<file path="config.mk">
export PLATFORM = asap7
export DESIGN_NAME = serial_adder
export DESIGN_NICKNAME = d
export VERILOG_FILES = /design/src/rtl/serial_adder_pkg.sv /design/src/rtl/serial_adder_full_adder.sv /design/src/rtl/serial_adder.sv
export SDC_FILE = /design/constraint.sdc
export NUM_CORES = 1
export LEC_CHECK = 0
export BUFFER_PORTS_ARGS = -buffer_cell BUFx2_ASAP7_75t_R
export CAP_MARGIN = 20
export CORE_UTILIZATION = 33
export CORNER = WC
export DETAILED_ROUTE_END_ITERATION = 16
export HOLD_SLACK_MARGIN = 12.0
export PLACE_DENSITY_LB_ADDON = 0.1
export SETUP_SLACK_MARGIN = 5.0
export SLEW_MARGIN = 10
export SYNTH_ARGS = -nofsm -noshare
export SYNTH_HDL_FRONTEND = slang
export SYNTH_SLANG_ARGS = --single-unit
</file>
<file path="constraint.sdc">
# times in ps, capacitances in fF
create_clock -name i_clk -period 300 [get_ports i_clk]
set_input_delay 30 -clock i_clk [delete_from_list [all_inputs] [get_ports i_clk]]
set_output_delay 30 -clock i_clk [all_outputs]
set_load 1 [all_outputs]
</file>
<file path="src/rtl/serial_adder_pkg.sv">
// Shared definitions for the bit-serial adder.
//   DEFAULT_WIDTH : default operand/result width
//   state_t       : controller state encoding
package serial_adder_pkg;

   localparam int DEFAULT_WIDTH = 8;

   typedef enum logic [1:0] {
      ST_IDLE  = 2'd0,
      ST_SHIFT = 2'd1,
      ST_DONE  = 2'd2
   } state_t;

endpackage

</file>
<file path="src/rtl/serial_adder_full_adder.sv">
// One-bit full adder used as the serial adder's per-bit arithmetic cell.
// Ports:
//   a, b, cin : operand bits and carry-in
//   sum       : a ^ b ^ cin
//   carry     : carry-out
module full_adder (
   input  logic a,
   input  logic b,
   input  logic cin,
   output logic sum,
   output logic carry
);

   assign sum   = a ^ b ^ cin;
   assign carry = (a & b) | (a & cin) | (b & cin);

endmodule

</file>
<file path="src/rtl/serial_adder.sv">
// Bit-serial adder: computes a + b + cin one bit per clock, LSB first,
// through a single full adder with a registered carry.
// Ports:
//   i_clk   : clock
//   i_rst   : synchronous active-high reset
//   i_start : request an addition (accepted in IDLE or DONE)
//   i_a/i_b : operands, i_cin : carry-in (captured on acceptance)
//   o_busy  : high while bits are being processed
//   o_done  : one-cycle pulse when o_sum/o_cout hold a new result
//   o_sum   : registered result, o_cout : registered carry-out
//
// state    | meaning
// ---------+------------------------------------------------
// ST_IDLE  | waiting for i_start
// ST_SHIFT | processing one operand bit per clock
// ST_DONE  | result valid; o_done high, may accept a new start
module serial_adder
   import serial_adder_pkg::*;
#(
   parameter int WIDTH = DEFAULT_WIDTH
) (
   input  logic             i_clk,
   input  logic             i_rst,
   input  logic             i_start,
   input  logic [WIDTH-1:0] i_a,
   input  logic [WIDTH-1:0] i_b,
   input  logic             i_cin,
   output logic             o_busy,
   output logic             o_done,
   output logic [WIDTH-1:0] o_sum,
   output logic             o_cout
);

   localparam int CW = $clog2(WIDTH) + 1;

   state_t           r_state;
   state_t           w_next_state;
   logic [WIDTH-1:0] r_a;
   logic [WIDTH-1:0] r_b;
   logic [WIDTH-1:0] r_psum;
   logic             r_carry;
   logic [CW-1:0]    r_cnt;

   logic             w_sum_bit;
   logic             w_carry_out;
   logic             w_last;
   logic             w_accept;
   logic [WIDTH-1:0] w_psum_next;

   full_adder u_fa (
      .a     (r_a[0]),
      .b     (r_b[0]),
      .cin   (r_carry),
      .sum   (w_sum_bit),
      .carry (w_carry_out)
   );

   assign w_last = (r_cnt == CW'(WIDTH - 1));

   // New sum bit enters at the MSB so that after WIDTH shifts bit 0 of the
   // result sits at bit 0 of the register.
   assign w_psum_next = (r_psum >> 1) | (WIDTH'(w_sum_bit) << (WIDTH - 1));

   always_comb begin
      w_next_state = r_state;
      w_accept     = 1'b0;
      o_busy       = 1'b0;
      o_done       = 1'b0;
      case (r_state)
         ST_IDLE: begin
            if (i_start) begin
               w_accept     = 1'b1;
               w_next_state = ST_SHIFT;
            end
         end
         ST_SHIFT: begin
            o_busy = 1'b1;
            if (w_last) begin
               w_next_state = ST_DONE;
            end
         end
         ST_DONE: begin
            o_done = 1'b1;
            if (i_start) begin
               w_accept     = 1'b1;
               w_next_state = ST_SHIFT;
            end else begin
               w_next_state = ST_IDLE;
            end
         end
         default: begin
            w_next_state = ST_IDLE;
         end
      endcase
   end

   always_ff @(posedge i_clk) begin
      if (i_rst) begin
         r_state <= ST_IDLE;
         r_a     <= '0;
         r_b     <= '0;
         r_psum  <= '0;
         r_carry <= 1'b0;
         r_cnt   <= '0;
         o_sum   <= '0;
         o_cout  <= 1'b0;
      end else begin
         r_state <= w_next_state;
         if (w_accept) begin
            r_a     <= i_a;
            r_b     <= i_b;
            r_carry <= i_cin;
            r_psum  <= '0;
            r_cnt   <= '0;
         end else if (r_state == ST_SHIFT) begin
            r_a     <= r_a >> 1;
            r_b     <= r_b >> 1;
            r_carry <= w_carry_out;
            r_psum  <= w_psum_next;
            r_cnt   <= r_cnt + CW'(1);
            if (w_last) begin
               o_sum  <= w_psum_next;
               o_cout <= w_carry_out;
            end
         end
      end
   end

endmodule

</file>
<file path="asap7_excerpts/config.mk">
# Some lines of asap7/config.mk
# A value set with ?= is a default, which the design's own settings replace.
export DONT_USE_CELLS          = *x1p*_ASAP7* *xp*_ASAP7*
export DONT_USE_CELLS          += SDF* ICG*
export PLACE_DENSITY ?= 0.60
export MIN_ROUTING_LAYER       ?= M2
export MIN_CLK_ROUTING_LAYER   ?= M4
export MAX_ROUTING_LAYER       ?= M7
</file>
<file path="asap7_excerpts/tech.lef">
# Some lines of asap7/lef/asap7_tech_1x_201209.lef
LAYER M2
  TYPE ROUTING ;
  DIRECTION HORIZONTAL ;
  WIDTH 0.018 ;
  PITCH 0.045 0.036 ;
END M2
LAYER M3
  TYPE ROUTING ;
  DIRECTION VERTICAL ;
  PITCH 0.036 ;
  WIDTH 0.018 ;
END M3
LAYER M4
  TYPE ROUTING ;
  DIRECTION HORIZONTAL ;
  PITCH 0.048 ;
  WIDTH 0.024 ;
END M4
LAYER M5
  TYPE ROUTING ;
  DIRECTION VERTICAL ;
  PITCH 0.048 ;
  WIDTH 0.024 ;
END M5
LAYER M6
  TYPE ROUTING ;
  DIRECTION HORIZONTAL ;
  PITCH 0.064 ;
  WIDTH 0.032 ;
END M6
LAYER M7
  TYPE ROUTING ;
  DIRECTION VERTICAL ;
  PITCH 0.064 ;
  WIDTH 0.032 ;
  TYPE ROUTING ;
  DIRECTION VERTICAL ;
END M7
# Some lines of asap7/lef/asap7sc7p5t_28_R_1x_220121a.lef
SITE asap7sc7p5t
  CLASS CORE ;
  SIZE 0.054 BY 0.270 ;
END asap7sc7p5t
</file>
<file path="asap7_excerpts/setRC.tcl">
# Some lines of asap7/setRC.tcl
# kohm/um and fF/um, for estimates until the routed wires are extracted.
set_layer_rc -layer M2 -resistance 4.62311E-02 -capacitance 1.84542E-01
set_layer_rc -layer M3 -resistance 3.63251E-02 -capacitance 1.53955E-01
set_layer_rc -layer M4 -resistance 2.03083E-02 -capacitance 1.89434E-01
set_layer_rc -layer M5 -resistance 1.93005E-02 -capacitance 1.71593E-01
set_layer_rc -layer M6 -resistance 1.18619E-02 -capacitance 1.76146E-01
set_layer_rc -layer M7 -resistance 1.25311E-02 -capacitance 1.47030E-01
set_wire_rc -signal -resistance 3.23151E-02 -capacitance 1.73323E-01
set_wire_rc -clock -resistance 5.13971E-02 -capacitance 1.44549E-01
</file>
<file path="asap7_excerpts/cells.lib">
/* Parts of the Liberty data used for synthesis and timing (excerpt, values as in the source).
   Cells: for some kinds of gate, the type with the most total area after synthesis of run 1. Some
   cells of the worst setup path after layout of run 1 are included. Delay tables are given for some
   arcs of that path. Of an arc's conditions, only those that set its delay on the path are kept.
   The other tables are samples, cut to their first index points. Units and nominal conditions, the
   same in each file, are given once. Everything else is left out. */
/* asap7/lib/NLDM/asap7sc7p5t_AO_RVT_SS_nldm_211120.lib.gz */
library (asap7sc7p5t_AO_RVT_SS_nldm_211120) {
  delay_model : table_lookup;
  capacitive_load_unit (1,ff);
  leakage_power_unit : "1pW";
  time_unit : "1ps";
  voltage_unit : "1V";
  nom_temperature : 100;
  nom_voltage : 0.63;
  operating_conditions (PVT_0P63V_100C) {
    process : 1;
    temperature : 100;
    voltage : 0.63;
  }
  lu_table_template (delay_template_7x7_x1) {
    variable_1 : input_net_transition;
    variable_2 : total_output_net_capacitance;
  }
  power_lut_template (power_template_7x7_x1) {
    variable_1 : input_transition_time;
    variable_2 : total_output_net_capacitance;
  }
  cell (AOI211x1_ASAP7_75t_R) {
    area : 0.17496;
    leakage_power () {
      value : 1473.67;
    }
    pin (Y) {
      direction : output;
      function : "(!A1 * !B * !C) + (!A2 * !B * !C)";
      internal_power () {
        related_pin : "C";
        when : "(!A1 * !A2 * !B)";
        rise_power (power_template_7x7_x1) {
          index_1 ("5, 10, 20");
          index_2 ("0.72, 1.44, 2.88");
          values ( \
            "0.17778, 0.179684, 0.181077", \
            "0.174078, 0.176203, 0.178723", \
            "0.170134, 0.171793, 0.174995" \
          );
        }
      }
    }
    pin (A1) {
      direction : input;
      capacitance : 0.760731;
      rise_capacitance : 0.758134;
      fall_capacitance : 0.760731;
    }
    pin (A2) {
      direction : input;
      capacitance : 0.842862;
      rise_capacitance : 0.833361;
      fall_capacitance : 0.842862;
    }
    pin (B) {
      direction : input;
      capacitance : 0.820116;
      rise_capacitance : 0.811382;
      fall_capacitance : 0.820116;
    }
    pin (C) {
      direction : input;
      capacitance : 0.904409;
      rise_capacitance : 0.904409;
      fall_capacitance : 0.901558;
    }
  }
  cell (AOI221x1_ASAP7_75t_R) {
    area : 0.20412;
    pin (Y) {
      direction : output;
      function : "(!A1 * !B1 * !C) + (!A1 * !B2 * !C) + (!A2 * !B1 * !C) + (!A2 * !B2 * !C)";
      timing () {
        related_pin : "A2";
        timing_sense : negative_unate;
        timing_type : combinational;
        when : "(A1 * B1 * !B2 * !C)";
        cell_rise (delay_template_7x7_x1) {
          index_1 ("5, 10, 20, 40, 80, 160, 320");
          index_2 ("0.72, 1.44, 2.88, 5.76, 11.52, 23.04, 46.08");
          values ( \
            "21.1233, 27.9936, 41.6609, 68.9278, 123.409, 232.338, 450.197", \
            "22.6194, 29.5044, 43.1771, 70.4513, 124.937, 233.881, 451.704", \
            "25.0128, 31.9005, 45.5852, 72.8624, 127.372, 236.283, 454.142", \
            "28.7909, 35.932, 49.656, 76.9673, 131.446, 240.301, 458.223", \
            "33.4983, 41.6473, 56.7392, 84.3036, 138.878, 247.804, 465.574", \
            "38.5365, 48.6047, 66.1746, 96.9976, 153.334, 262.108, 478.957", \
            "42.9057, 55.8943, 77.9152, 114.418, 178.346, 290.634, 508.266" \
          );
        }
      }
    }
    pin (A1) {
      direction : input;
      capacitance : 0.820883;
      rise_capacitance : 0.808829;
      fall_capacitance : 0.820883;
    }
    pin (A2) {
      direction : input;
      capacitance : 0.775728;
      rise_capacitance : 0.771825;
      fall_capacitance : 0.775728;
    }
    pin (B1) {
      direction : input;
      capacitance : 0.822134;
      rise_capacitance : 0.813827;
      fall_capacitance : 0.822134;
    }
    pin (B2) {
      direction : input;
      capacitance : 0.782233;
      rise_capacitance : 0.77932;
      fall_capacitance : 0.782233;
    }
    pin (C) {
      direction : input;
      capacitance : 0.816621;
      rise_capacitance : 0.816621;
      fall_capacitance : 0.814927;
    }
  }
}
/* asap7/lib/NLDM/asap7sc7p5t_INVBUF_RVT_SS_nldm_220122.lib.gz */
library (asap7sc7p5t_INVBUF_RVT_SS_nldm_211120) {
  lu_table_template (delay_template_7x7_x1) {
    variable_1 : input_net_transition;
    variable_2 : total_output_net_capacitance;
  }
  cell (BUFx2_ASAP7_75t_R) {
    area : 0.0729;
    leakage_power () {
      value : 1885.9;
    }
    pin (Y) {
      direction : output;
      function : "A";
    }
    pin (A) {
      direction : input;
      capacitance : 0.5065;
      rise_capacitance : 0.5065;
      fall_capacitance : 0.506375;
    }
  }
  cell (BUFx6f_ASAP7_75t_R) {
    area : 0.1458;
    pin (Y) {
      direction : output;
      function : "A";
      timing () {
        related_pin : "A";
        timing_sense : positive_unate;
        timing_type : combinational;
        cell_fall (delay_template_7x7_x1) {
          index_1 ("5, 10, 20, 40, 80, 160, 320");
          index_2 ("2.88, 5.76, 11.52, 23.04, 46.08, 92.16, 184.32");
          values ( \
            "23.4347, 26.8166, 32.4494, 42.4492, 61.4884, 99.0754, 174.014", \
            "25.3251, 28.6431, 34.2268, 44.2316, 63.2571, 100.827, 175.808", \
            "28.8082, 32.1925, 37.8381, 47.8333, 66.8814, 104.484, 179.415", \
            "35.6888, 39.0962, 44.7122, 54.6717, 73.7153, 111.175, 186.126", \
            "45.8207, 49.4843, 55.4354, 65.6246, 84.6795, 122.125, 197.015", \
            "59.1864, 63.2342, 69.599, 80.1976, 99.4632, 136.81, 211.456", \
            "76.2117, 80.7925, 87.8708, 99.0524, 118.571, 156.154, 230.7" \
          );
        }
      }
    }
    pin (A) {
      direction : input;
      capacitance : 1.11924;
      rise_capacitance : 1.11924;
      fall_capacitance : 1.11802;
    }
  }
  cell (INVx1_ASAP7_75t_R) {
    area : 0.04374;
    leakage_power () {
      value : 707.158;
    }
    pin (Y) {
      direction : output;
      function : "!A";
    }
    pin (A) {
      direction : input;
      capacitance : 0.578766;
      rise_capacitance : 0.578766;
      fall_capacitance : 0.578112;
    }
  }
}
/* asap7/lib/NLDM/asap7sc7p5t_SEQ_RVT_SS_nldm_220123.lib */
library (asap7sc7p5t_SEQ_RVT_SS_nldm_220123) {
  lu_table_template (delay_template_7x7) {
    variable_1 : input_net_transition;
    variable_2 : total_output_net_capacitance;
  }
  power_lut_template (passive_power_template_7x1) {
    variable_1 : input_transition_time;
  }
  cell (DFFHQNx1_ASAP7_75t_R) {
    area : 0.2916;
    leakage_power () {
      value : 3148.24;
    }
    pin (QN) {
      direction : output;
      function : "IQN";
      timing () {
        related_pin : "CLK";
        timing_sense : non_unate;
        timing_type : rising_edge;
        cell_fall (delay_template_7x7) {
          index_1 ("5, 10, 20, 40, 80, 160, 320");
          index_2 ("0.72, 1.44, 2.88, 5.76, 11.52, 23.04, 46.08");
          values ( \
            "68.9433, 77.2515, 90.3294, 109.369, 140.568, 197.644, 309.42", \
            "70.7562, 79.0601, 92.1511, 111.196, 142.39, 199.458, 311.233", \
            "74.375, 82.6789, 95.7604, 114.813, 145.952, 203.077, 314.854", \
            "81.2066, 89.5065, 102.591, 121.647, 152.842, 209.916, 321.694", \
            "91.8459, 100.137, 113.216, 132.27, 163.476, 220.554, 332.333", \
            "106.723, 115.02, 128.135, 147.19, 178.431, 235.508, 347.295", \
            "127.73, 135.986, 149.019, 168.13, 199.333, 256.593, 368.331" \
          );
        }
      }
    }
    pin (CLK) {
      direction : input;
      capacitance : 0.446638;
      rise_capacitance : 0.446567;
      fall_capacitance : 0.446638;
      internal_power () {
        when : "(!D * !QN)";
        fall_power (passive_power_template_7x1) {
          index_1 ("5, 10, 20");
          values ( \
            "0.451302, 0.449199, 0.445102" \
          );
        }
      }
    }
    pin (D) {
      direction : input;
      capacitance : 0.524726;
      rise_capacitance : 0.524726;
      fall_capacitance : 0.518657;
    }
    ff (IQN,IQNN) {
      clocked_on : "CLK";
      next_state : "!D";
    }
  }
}
</file>
Word level (Yosys, flattened, before mapping)
Cells that the tools add are included.
{"block": "totals", "register_bits": 40, "inputBits": 20, "rom_bits": 0, "latchBits": 0, "output_inout_bits": 11, "ramBits": 0, "n_memories": 0}
{"block": "classes", "shifts": 0, "multipliers": 0, "add_sub_neg": 1, "eq_ne": 5, "mux": 14, "n_reduce_logical": 6, "n_div": 0, "bitwise_logic": 9, "n_lt_le_gt_ge": 0}
{"operator": "$mux 8", "n": 4}
{"operator": "$or 7x8->8", "n": 1}
{"operator": "$mux 1", "n": 7}
{"operator": "$pmux 2 s3", "n": 1}
{"operator": "$add 4x1->4 const B", "n": 1}
{"operator": "$eq 4x3->1 const B", "n": 1}
{"operator": "$mux 2", "n": 2}
{"operator": "$ne 2x2->1 const B", "n": 2}
{"operator": "$reduce_or 2->1", "n": 2}
{"operator": "$and 1x1->1", "n": 3}
{"operator": "$reduce_and 3->1", "n": 1}
{"operator": "$eq 2x1->1 const B", "n": 1}
{"operator": "$eq 2x2->1 const B", "n": 1}
{"operator": "$logic_not 2->1", "n": 1}
{"operator": "$or 1x1->1", "n": 2}
{"operator": "$reduce_and 2->1", "n": 1}
{"operator": "$reduce_bool 2->1", "n": 1}
{"operator": "$xor 1x1->1", "n": 2}
{"operator": "$not 1->1", "n": 1}

Longest topological paths before layout
Gate-level depths: netlist of run 1.
{"block": "depth", "depth_word": 5, "ltp_mapped": 6}

Modules after synthesis
From an unflattened synthesis of run 1, not the netlist that was laid out.
{"block": "hier_totals", "hier_cells": 212, "area_unflattened_um2": 26.783}
{"mod": "serial_adder", "area_per_inst_um2": 26.434, "cells_each": 209, "n_inst": 1, "seq_area_each_um2": 11.372}
{"mod": "full_adder", "area_per_inst_um2": 0.350, "cells_each": 3, "n_inst": 1, "seq_area_each_um2": 0.000}

Least setup slack after synthesis of run 1
OpenSTA, ideal clock, no wires.
{"block": "synth_path", "path_type": "reg2reg", "start": "register r_cnt[0]", "end": "register o_sum[0]", "stages_incl_launch_ff": 5, "slack_ps": -37.2, "required_time_ps": 292.1, "arrival_ps": 329.2, "period_less_slack_ps": 337.2, "path_cell_list": "DFFHQNx1 OR3x2 OR5x1 OA211x2 BUFx6f"}
{"block": "synth_between", "elab_chain_len": 2}
{"item": "from (decl)", "line_no": "serial_adder.sv:42", "source": "logic [CW-1:0] r_cnt;"}
{"item": "from (signal assigned)", "line_no": "serial_adder.sv:120", "source": "r_cnt <= r_cnt + CW'(1);"}
{"item": "$eq 4x3->1", "line_no": "serial_adder.sv:58", "source": "assign w_last = (r_cnt == CW'(WIDTH - 1));"}
{"item": "$reduce_and 3->1 (no source line)"}
{"item": "to (signal assigned)", "line_no": "serial_adder.sv:122", "source": "o_sum <= w_psum_next;"}
{"item": "to (decl)", "line_no": "serial_adder.sv:30", "source": "output logic [WIDTH-1:0] o_sum,"}
No other way between the ends.
A chain may end at the register's enable or synchronous reset.

Final worst setup path of run 1
{"block": "layout_path", "start": "register r_state[0]", "end": "register o_sum[5]"}
{"block": "layout_between", "elab_chain_len": 5, "elab_cells_between_ends": 7, "cone_classes": "2 x eq/ne; 1 x mux; 1 x bitwise; 3 x reduce/logical"}
{"item": "from (decl)", "line_no": "serial_adder.sv:36", "source": "state_t r_state;"}
{"item": "from (signal assigned)", "line_no": "serial_adder.sv:108", "source": "r_state <= w_next_state;"}
{"item": "$eq 2x2->1 / $logic_not 2->1 (equally long branches)", "line_no": "serial_adder.sv:69", "source": "case (r_state)"}
{"item": "$reduce_or 2->1 (no source line)"}
{"item": "$mux 1"}
{"item": "$not 1->1 (no source line)"}
{"item": "$reduce_and 3->1 (no source line) *"}
Every way passes the cells marked *; elsewhere a longest branch is shown, timed or not.

Cells and area after synthesis of run 1, for the excerpt's cell types
{"cell": "DFFHQNx1", "n": 39, "total_area_um2": 11.372}
{"cell": "AOI211x1", "n": 14, "total_area_um2": 2.449}
{"cell": "BUFx2", "n": 21, "total_area_um2": 1.531}
{"cell": "AOI221x1", "n": 7, "total_area_um2": 1.429}
{"cell": "INVx1", "n": 30, "total_area_um2": 1.312}
{"cell": "BUFx6f", "n": 2, "total_area_um2": 0.292}
{"cell": "other types (21)", "n": 88, "total_area_um2": 9.010}
{"cell": "total", "n": 201, "total_area_um2": 27.396}

Slew, load and delay along the final worst setup path of run 1
With extracted wires. A load is pins plus wire; the timer also models wire resistance, so a delay can differ from the table's value at that load.
{"block": "layout_path_start", "path_type": "reg2reg", "launch_clk_at_ps": 76.7}
{"cell": "DFFHQNx1", "pins": "CLK->QN", "edge_in_out": "rise->fall", "input_wire_delay_ps": 0.0, "input_transition_ps": 50.9, "load_fF": 1.89, "arc_delay_ps": 96.5, "out_arrival_ps": 173.1}
{"cell": "BUFx3", "pins": "A->Y", "edge_in_out": "fall->fall", "input_wire_delay_ps": 0.1, "input_transition_ps": 45.7, "load_fF": 2.94, "arc_delay_ps": 42.0, "out_arrival_ps": 215.2}
{"cell": "BUFx6f", "pins": "A->Y", "edge_in_out": "fall->fall", "input_wire_delay_ps": 0.2, "input_transition_ps": 18.3, "load_fF": 2.83, "arc_delay_ps": 28.1, "out_arrival_ps": 243.4}
{"cell": "BUFx12f", "pins": "A->Y", "edge_in_out": "fall->fall", "input_wire_delay_ps": 0.4, "input_transition_ps": 12.2, "load_fF": 3.23, "arc_delay_ps": 24.7, "out_arrival_ps": 268.5}
{"cell": "OR4x2", "pins": "A->Y", "edge_in_out": "fall->fall", "input_wire_delay_ps": 0.6, "input_transition_ps": 10.5, "load_fF": 6.40, "arc_delay_ps": 84.9, "out_arrival_ps": 354.0}
{"cell": "AOI221x1", "pins": "A2->Y", "edge_in_out": "fall->rise", "input_wire_delay_ps": 1.2, "input_transition_ps": 55.6, "load_fF": 0.70, "arc_delay_ps": 30.4, "out_arrival_ps": 385.6}
{"block": "layout_path_end", "arrival_ps": 385.7, "required_time_ps": 354.0, "slack_ps": -31.6}

==> results of run 1 <==
-- area by class of cell --
type                       count  area, um2
fill                         442       45.4
multi-input combinational    101       12.6
sequential                    39       11.4
timing repair buffer          82       7.23
tap                           66       1.92
inverter                      34       1.56
clock buffer                   8      0.714
-- final timing paths --
kind	to	slack, ps
worst max-delay path	o_sum[5]	-32
worst min-delay path	r_a[1]	16
worst max register to register	o_sum[5]	-32
worst min register to register	r_psum[4]	84
-- placed cells by master, fill, tap and decap left out, types with 3 or more instances in the layout --
cell | Yosys | routed
AND2x2 | 10 | 8
AND3x1 | 8 | 8
AO21x1 | 6 | 6
AO32x1 | 15 | 15
AOI211x1 | 14 | 14
AOI221x1 | 7 | 7
BUFx12f | 0 | 3
BUFx2 | 21 | 71
BUFx3 | 3 | 7
BUFx6f | 2 | 8
DFFHQNx1 | 39 | 39
INVx1 | 30 | 30
INVx2 | 4 | 3
NAND2x2 | 0 | 4
NOR2x1 | 3 | 3
OA211x2 | 9 | 9
OA21x2 | 6 | 6
OR3x1 | 8 | 8
-- Yosys cell counts (all sizes together) --
cell / count
BUF: 27
FA: 1
OA21: 6
INV: 34
OA31: 1
OR4: 1
AND5: 1
OR5: 2
AO31: 1
AND2: 10
AOI221: 7
AO32: 15
AO22: 1
NAND2: 4
AO21: 6
OR3: 9
OAI21: 2
DFFHQN: 39
AOI211: 14
OA211: 9
AND3: 8
NOR2: 3
-- stage by stage --
step / power (mW) / setup TNS, ps
after floorplan: 0.173 / -329
after global placement: 0.180 / -40.3
after detailed placement: 0.181 / -60.2
after CTS: 0.252 / -656
after global routing: 0.263 / -1019
final: 0.255 / -612
-- routing by layer --
| metal | vias up | global-route usage (%) | share of wire (%) |
|---|---|---|---|
| M1 | 823 | - | - |
| M2 | 1092 | 11.8 | 40 |
| M3 | 74 | 10.8 | 51 |
| M4 | 20 | 2.14 | 6.6 |
| M5 | 0 | 1.47 | 2.8 |
| M6 | 0 | 0 | 0 |
| M7 | - | 0 | 0 |
-- power by group --
group	leakage (nW)	switching [mW]	internal (mW)
clock network	10.8	0.0383	0.0293
registers	104	0.00345	0.130
logic	310	0.0235	0.0302
-- registers in the layout, summed over array words and instances (netlist names) --
register	count
r_state	2
r_carry	1
r_a	8
r_cnt	4
r_psum	7
o_sum	8
r_b	8
o_cout	1
-- cells by family after synthesis --
kind of cell | Yosys count | share of synthesized area, %
compound gates | 62 | 31.5
fa+ha+maj | 1 | 0.745
buf+inv | 61 | 13.7
flops | 39 | 41.5
simple gates | 38 | 12.6
-- what timing repair did --
item / CTS / global route
hold endpoints to repair: 17 / 2
pin swaps: 9 / 9
hold buffers: 17 / 2
resized for setup: 14 / 12
endpoints found under the setup margin: 33 / 40
setup buffers: 6 / 4
-- worst min-delay path: stages --
cell,delay [ps]
BUFx2,26
INVx2,33
OA21x2,36
==> impl_metrics.tcl, run 1 <==
set metrics [dict create \
    dp_hpwl_um 385 \
    wl_m3_um 272 \
    required_ps 354 \
    final_nets 284 \
    fp-row-count 33 \
    start_util_pct 33.9 \
    synth.distinct_cells 27 \
    clock_skew_ps 9.52 \
    grtUsageTotal_pct 5.40 \
    slew_viol_final 0 \
    finalNonFillerCells 330 \
    leakage_nw 425 \
    synth_top_area_share_pct 41.5 \
    grt_setup_unrepaired "yes" \
    wl_m2_um 211 \
    ir_worst_vdd_v 0.00191 \
    io_buffers 30 \
    die-area_um2 123 \
    synth_seq_area_share_pct 41.5 \
    slew_headroom_pct 67.8 \
    worst_pin_slew_ps 103 \
    drc_errors 0 \
    place_ws_ps -6.67 \
    crit_chain "BUFx3, BUFx6f, BUFx12f, OR4x2, AOI221x1" \
    dpl_cell_area_um2 31.3 \
    cp_top_family "flip-flops" \
    max_freq_mhz 3020 \
    pwr_density_cell_mw_per_mm2 7190 \
    ctsHtreeMaxLevel 2 \
    whs_ps 16.0 \
    maxCapViolCount 0 \
    pin_count 31 \
    drive_above_1_share_pct 48.1 \
    hp-class "in2reg" \
    wirelength_um 534 \
    n_antenna_cell 0 \
    synth_nets 222 \
    wire_per_inst_um 1.62 \
    post-route-util_pct 43.8 \
    root_buffer "BUFx2" \
    grt_pass1_vias 1962 \
    grt_pass1_wl_um 880 \
    cts_buffer_depth 2 \
    path_depth 5 \
    syn_area_per_cell_um2 0.136 \
    slowest_delay_ps 96 \
    clk_latency_ps 80 \
    grt_overflow_total 0 \
    dp.cells 293 \
    die_height_um 11.1 \
    wl_m4_um 35 \
    reg2reg_depth 5 \
    crit_buf_inv 3 \
    arrival_ps 386 \
    synth_top_area_cell "DFFHQNx1" \
    clkTransAtPathRegs_ps 59 \
    vias 2009 \
    status "finished with violations" \
    cts_tree "built" \
    post-route-min-period_ps 332 \
    numCtsBuffers 5 \
    cp-startpoint "r_state[0]" \
    violations "setup timing" \
    whs_path_depth 3 \
    vias_per_cell 6.09 \
    drt_pass1_iterations 4 \
    syn_inst 201 \
    min_from "i_rst" \
    area_delta_synth_final_pct 29.4 \
    grt_max_degree 23 \
    finalCritPeriodShare_pct 111 \
    synth-seq-cells 39 \
    cp-end-kind "flop" \
    cp_max_fo 7 \
    die_w_um 11.1 \
    routabilityCongestion 0.498 \
    syn_area_um2 27.4 \
    ant_nets 0 \
    finalHoldViolCount 0 \
    critPathKind "reg2reg" \
    cp_slowest_cell "DFFHQNx1" \
    core-area_um2 80.8 \
    setup_viol 36 \
    setup_slack_ps -31.6 \
    drt_iter0_markers 19 \
    synth_warnings 1 \
    r2r_start "r_state[0]" \
    cts.sinks 39 \
    synthTopCellsByArea "DFFHQNx1, AOI211x1, AO32x1" \
    postLayoutCellArea_um2 35.4 \
    cp-start-kind "flop" \
]
No activity file was read; power rests on OpenSTA's default activity.
==> run 2: changes to the inputs <==
- clock period: 300 -> 380 ps (I/O delays scaled with it)
==> impl_metrics.tcl, run 2 (synthesized netlist as in run 1, its figures left out) <==
set metrics [dict create \
    area_delta_synth_final_pct 21.9 \
    critPathKind "reg2out" \
    core-area_um2 80.8 \
    status "finished, final reports clean" \
    clk_latency_ps 83 \
    grt_pass1_wl_um 877 \
    worst_pin_slew_ps 108 \
    cp-start-kind "flop" \
    cp_top_family "flip-flops" \
    io_buffers 30 \
    grt_pass1_vias 1862 \
    cts_tree "built" \
    finalSetupTns_ps 0 \
    slew_viol_final 0 \
    cp-end-kind "output port" \
    setup_viol 0 \
    leakage_nw 383 \
    max_freq_mhz 2810 \
    drt_pass1_iterations 3 \
    wire_per_inst_um 1.77 \
    post-route-min-period_ps 356 \
    grt_overflow_total 0 \
    vias_per_cell 6.21 \
    grtUsageTotal_pct 5.50 \
    die-area_um2 123 \
    cts.sinks 39 \
    drc_errors 0 \
    ir_worst_vdd_v 0.00217 \
    die_height_um 11.1 \
    clock_skew_ps 10.9 \
    final_nets 265 \
    root_buffer "BUFx2" \
    die_w_um 11.1 \
    cp_max_fo 15 \
    cp_slowest_cell "DFFHQNx1" \
    arrival_ps 318 \
    layout_common_cells "BUFx2, DFFHQNx1, INVx1" \
    drive_above_1_share_pct 42.4 \
    grt_max_degree 26 \
    hp-class "in2reg" \
    setup_slack_ps 24.2 \
    finalHoldViolCount 0 \
    ctsHtreeMaxLevel 2 \
    pwr_density_cell_mw_per_mm2 6990 \
    n_antenna_cell 0 \
    crit_buf_inv 3 \
    dp_hpwl_um 377 \
    largestRegisters "o_sum: 8 flops, r_a: 8 flops, r_b: 8 flops" \
    wirelength_um 550 \
    numCtsBuffers 5 \
    vias 1930 \
    slew_headroom_pct 66.3 \
    start_util_pct 33.9 \
    slowest_delay_ps 106 \
    finalCritPeriodShare_pct 93.6 \
    maxCapViolCount 0 \
    clkTransAtPathRegs_ps 60 \
    cts_buffer_depth 2 \
    grt_setup_unrepaired "no" \
    pin_count 31 \
    final_common_cell "BUFx2" \
    drt_iter0_markers 46 \
    required_ps 342 \
    fp-row-count 33 \
    crit_chain "INVx2, BUFx6f, AND2x2, BUFx2" \
    routabilityCongestion 0.532 \
    place_ws_ps 50.8 \
    ant_nets 0 \
]
==> run 2: cell count changes in the layout (fill, tap and decap cells not counted), sizes merged <==
cell and change:
BUF -19
==> run 2: per-layer routing <==
metal	wire (um)	share of wire [%]	track usage (%)	vias to the layer above
M4	42	7.6	2.17	22
M5	19	3.5	1.88	0
M2	237	43	13.1	1043
M1	-	-	-	785
M6	0	0	0	0
M7	0	0	0	-
M3	250	45	9.84	80
==> run 2: final timing paths <==
path	slack, ps	end	start	cells past startpoint
worst min-delay path	24	r_b[7]	i_b[7]	3
worst min register to register	83	r_b[4]	r_b[4]	1
worst max-delay path	24	o_done	r_state[1]	4
worst max register to register	35	r_a[3]	r_state[0]	4
==> run 2: final cells by class <==
cell class	instances	area, um2
fill	391	47.4
multi-input combinational	101	12.3
sequential	39	11.4
timing repair buffer	63	4.77
tap	66	1.92
inverter	34	1.55
clock buffer	8	1.44
==> run 2: worst reg2reg max path, stage by stage (launching register included) <==
cell      delay, ps
DFFHQNx1        105
BUFx2            51
NAND2x1          56
AND2x2           67
AO32x1           46
==> run 2: through the flow <==
stage                     hold WS, ps  instances  power [mW]  area, um2  utilization [%]
final                            24.4        311       0.233       33.4             41.3
after global routing             19.5        311       0.240       33.4             41.3
after CTS                        21.6        307       0.235       33.0             40.8
after detailed placement         83.9        279       0.140       30.0             37.1
after global placement           84.3        279       0.140       30.0             37.1
after floorplan                  72.6        201       0.136       27.4                -
==> run 2: report_power, final <==
| group | internal, mW | total [mW] | switching (mW) |
|---|---|---|---|
| clock network | 0.0604 | 0.0942 | 0.0337 |
| registers | 0.102 | 0.105 | 0.00267 |
| logic | 0.0171 | 0.0340 | 0.0167 |
| total | 0.180 | 0.233 | 0.0531 |
==> run 2: timing repair <==
| item | CTS | global route |
|---|---|---|
| resized for setup | 5 | 2 |
| hold buffers | 19 | 0 |
| setup buffers | 1 | 3 |
| cloned | 0 | 1 |
| endpoints found under the setup margin | 2 | 2 |
| hold endpoints to repair | 18 | 0 |
==> run 3: changes to the inputs <==
- BUFFER_PORTS_ARGS: -buffer_cell BUFx2_ASAP7_75t_R -> not set
- DONT_BUFFER_PORTS: not set -> 1
==> impl_metrics.tcl, run 3 (synthesized netlist as in run 1, its figures left out) <==
set metrics [dict create \
    multi_input_area_um2 12.3 \
    drt_iter0_markers 48 \
    wirelength_um 524 \
    worst_pin_slew_ps 142 \
    grt_max_degree 26 \
    drc_errors 0 \
    dp.cells 248 \
    finalCritPeriodShare_pct 92.5 \
    grt_setup_unrepaired "no" \
    die_w_um 11.1 \
    cp-end-kind "output port" \
    drt_pass1_iterations 2 \
    maxCapViolCount 0 \
    largestRegisters "o_sum: 8 flops, r_a: 8 flops, r_b: 8 flops" \
    critPathKind "reg2out" \
    post-route-min-period_ps 352 \
    die-area_um2 123 \
    fill_cells 405 \
    area_delta_synth_final_pct 13.5 \
    setup_slack_ps 28.4 \
    cts_buffer_depth 2 \
    final_common_cell "BUFx2" \
    setup_viol 0 \
    numCtsBuffers 5 \
    whs_ps 18.0 \
    cp_top_family "flip-flops" \
    drive_above_1_share_pct 37.4 \
    clock_skew_ps 8.12 \
    pwr_density_cell_mw_per_mm2 6060 \
    finalSetupTns_ps 0 \
    max_freq_mhz 2840 \
    clkTransAtPathRegs_ps 55 \
    vias 1878 \
    finalHoldViolCount 0 \
    grt_pass1_vias 1807 \
    dp_hpwl_um 368 \
    cp_slowest_cell "DFFHQNx1" \
    start_util_pct 33.9 \
    required_ps 342 \
    n_antenna_cell 0 \
    cp-start-kind "flop" \
    ir_worst_vdd_v 0.00148 \
    clk_latency_ps 80 \
    place_ws_ps 42.9 \
    core-area_um2 80.8 \
    slowest_delay_ps 96 \
    hp-class "in2reg" \
    vias_per_cell 6.41 \
    total_power_mw 0.188 \
    cts_tree "built" \
    crit_buf_inv 2 \
    cts.sinks 39 \
    ctsHtreeMaxLevel 2 \
    finalNonFillerCells 293 \
    fp-row-count 33 \
    cp_max_fo 25 \
    grtUsageTotal_pct 5.40 \
    slew_viol_final 0 \
    ant_nets 0 \
    grt_pass1_wl_um 855 \
    routabilityCongestion 0.511 \
    die_height_um 11.1 \
    io_buffers 0 \
    wire_per_inst_um 1.79 \
    status "finished, final reports clean" \
    leakage_nw 327 \
    root_buffer "BUFx2" \
    register_area_um2 11.4 \
    arrival_ps 314 \
    slew_headroom_pct 55.6 \
    pin_count 31 \
    layout_common_cells "BUFx2, DFFHQNx1, INVx1" \
    crit_chain "BUFx3, NAND2x1, INVx2" \
    grt_overflow_total 0 \
    final_nets 247 \
]
run 3: timing repair:
item,in CTS,in global routing
gates resized for setup,0,0
hold buffers,33,4
setup buffers,0,0
hold endpoints to repair,27,4
run 3: final cells by class:
class,count,share of cell area (%)
well taps,66,6.19
multi-input cells,101,39.5
flip-flops and latches,39,36.6
clock buffers,8,2.16
inverters,34,4.97
repair buffers,45,10.6
run 3: routing by layer:
metal / global-route usage (%) / wire length [um]
M7: 0 / 0
M6: 0 / 0
M5: 1.64 / 15
M4: 2.27 / 42
M3: 9.99 / 244
M2: 12.5 / 222
run 3: path summary, 6_finish.rpt:
path / start / endpoint / slack (ps) / cells past startpoint
worst max register to register: r_state[0] / r_b[2] / 33 / 4
worst min-delay path: i_rst / r_psum[5] / 18 / 2
worst min register to register: r_b[1] / r_b[1] / 84 / 1
worst max-delay path: r_state[1] / o_busy / 28 / 3
run 3: through the flow:
| step | cell area [um2] | util, % |
|---|---|---|
| after floorplan | 27.4 | - |
| after global placement | 27.7 | 34.3 |
| after detailed placement | 27.7 | 34.3 |
| after CTS | 30.8 | 38.1 |
| after global routing | 31.1 | 38.5 |
| final | 31.1 | 38.5 |
run 3: worst reg2reg max path, stage delays in order (launching register included):
cell      delay (ps)
DFFHQNx1         108
BUFx2             65
AND2x2            69
AO32x1            60
AOI211x1          23
run 3: report_power, final:
part | total (mW) | switching, mW | internal (mW)
logic | 0.0328 | 0.0162 | 0.0164
clock network | 0.0504 | 0.0305 | 0.0199
registers | 0.105 | 0.00272 | 0.102
total | 0.188 | 0.0494 | 0.139
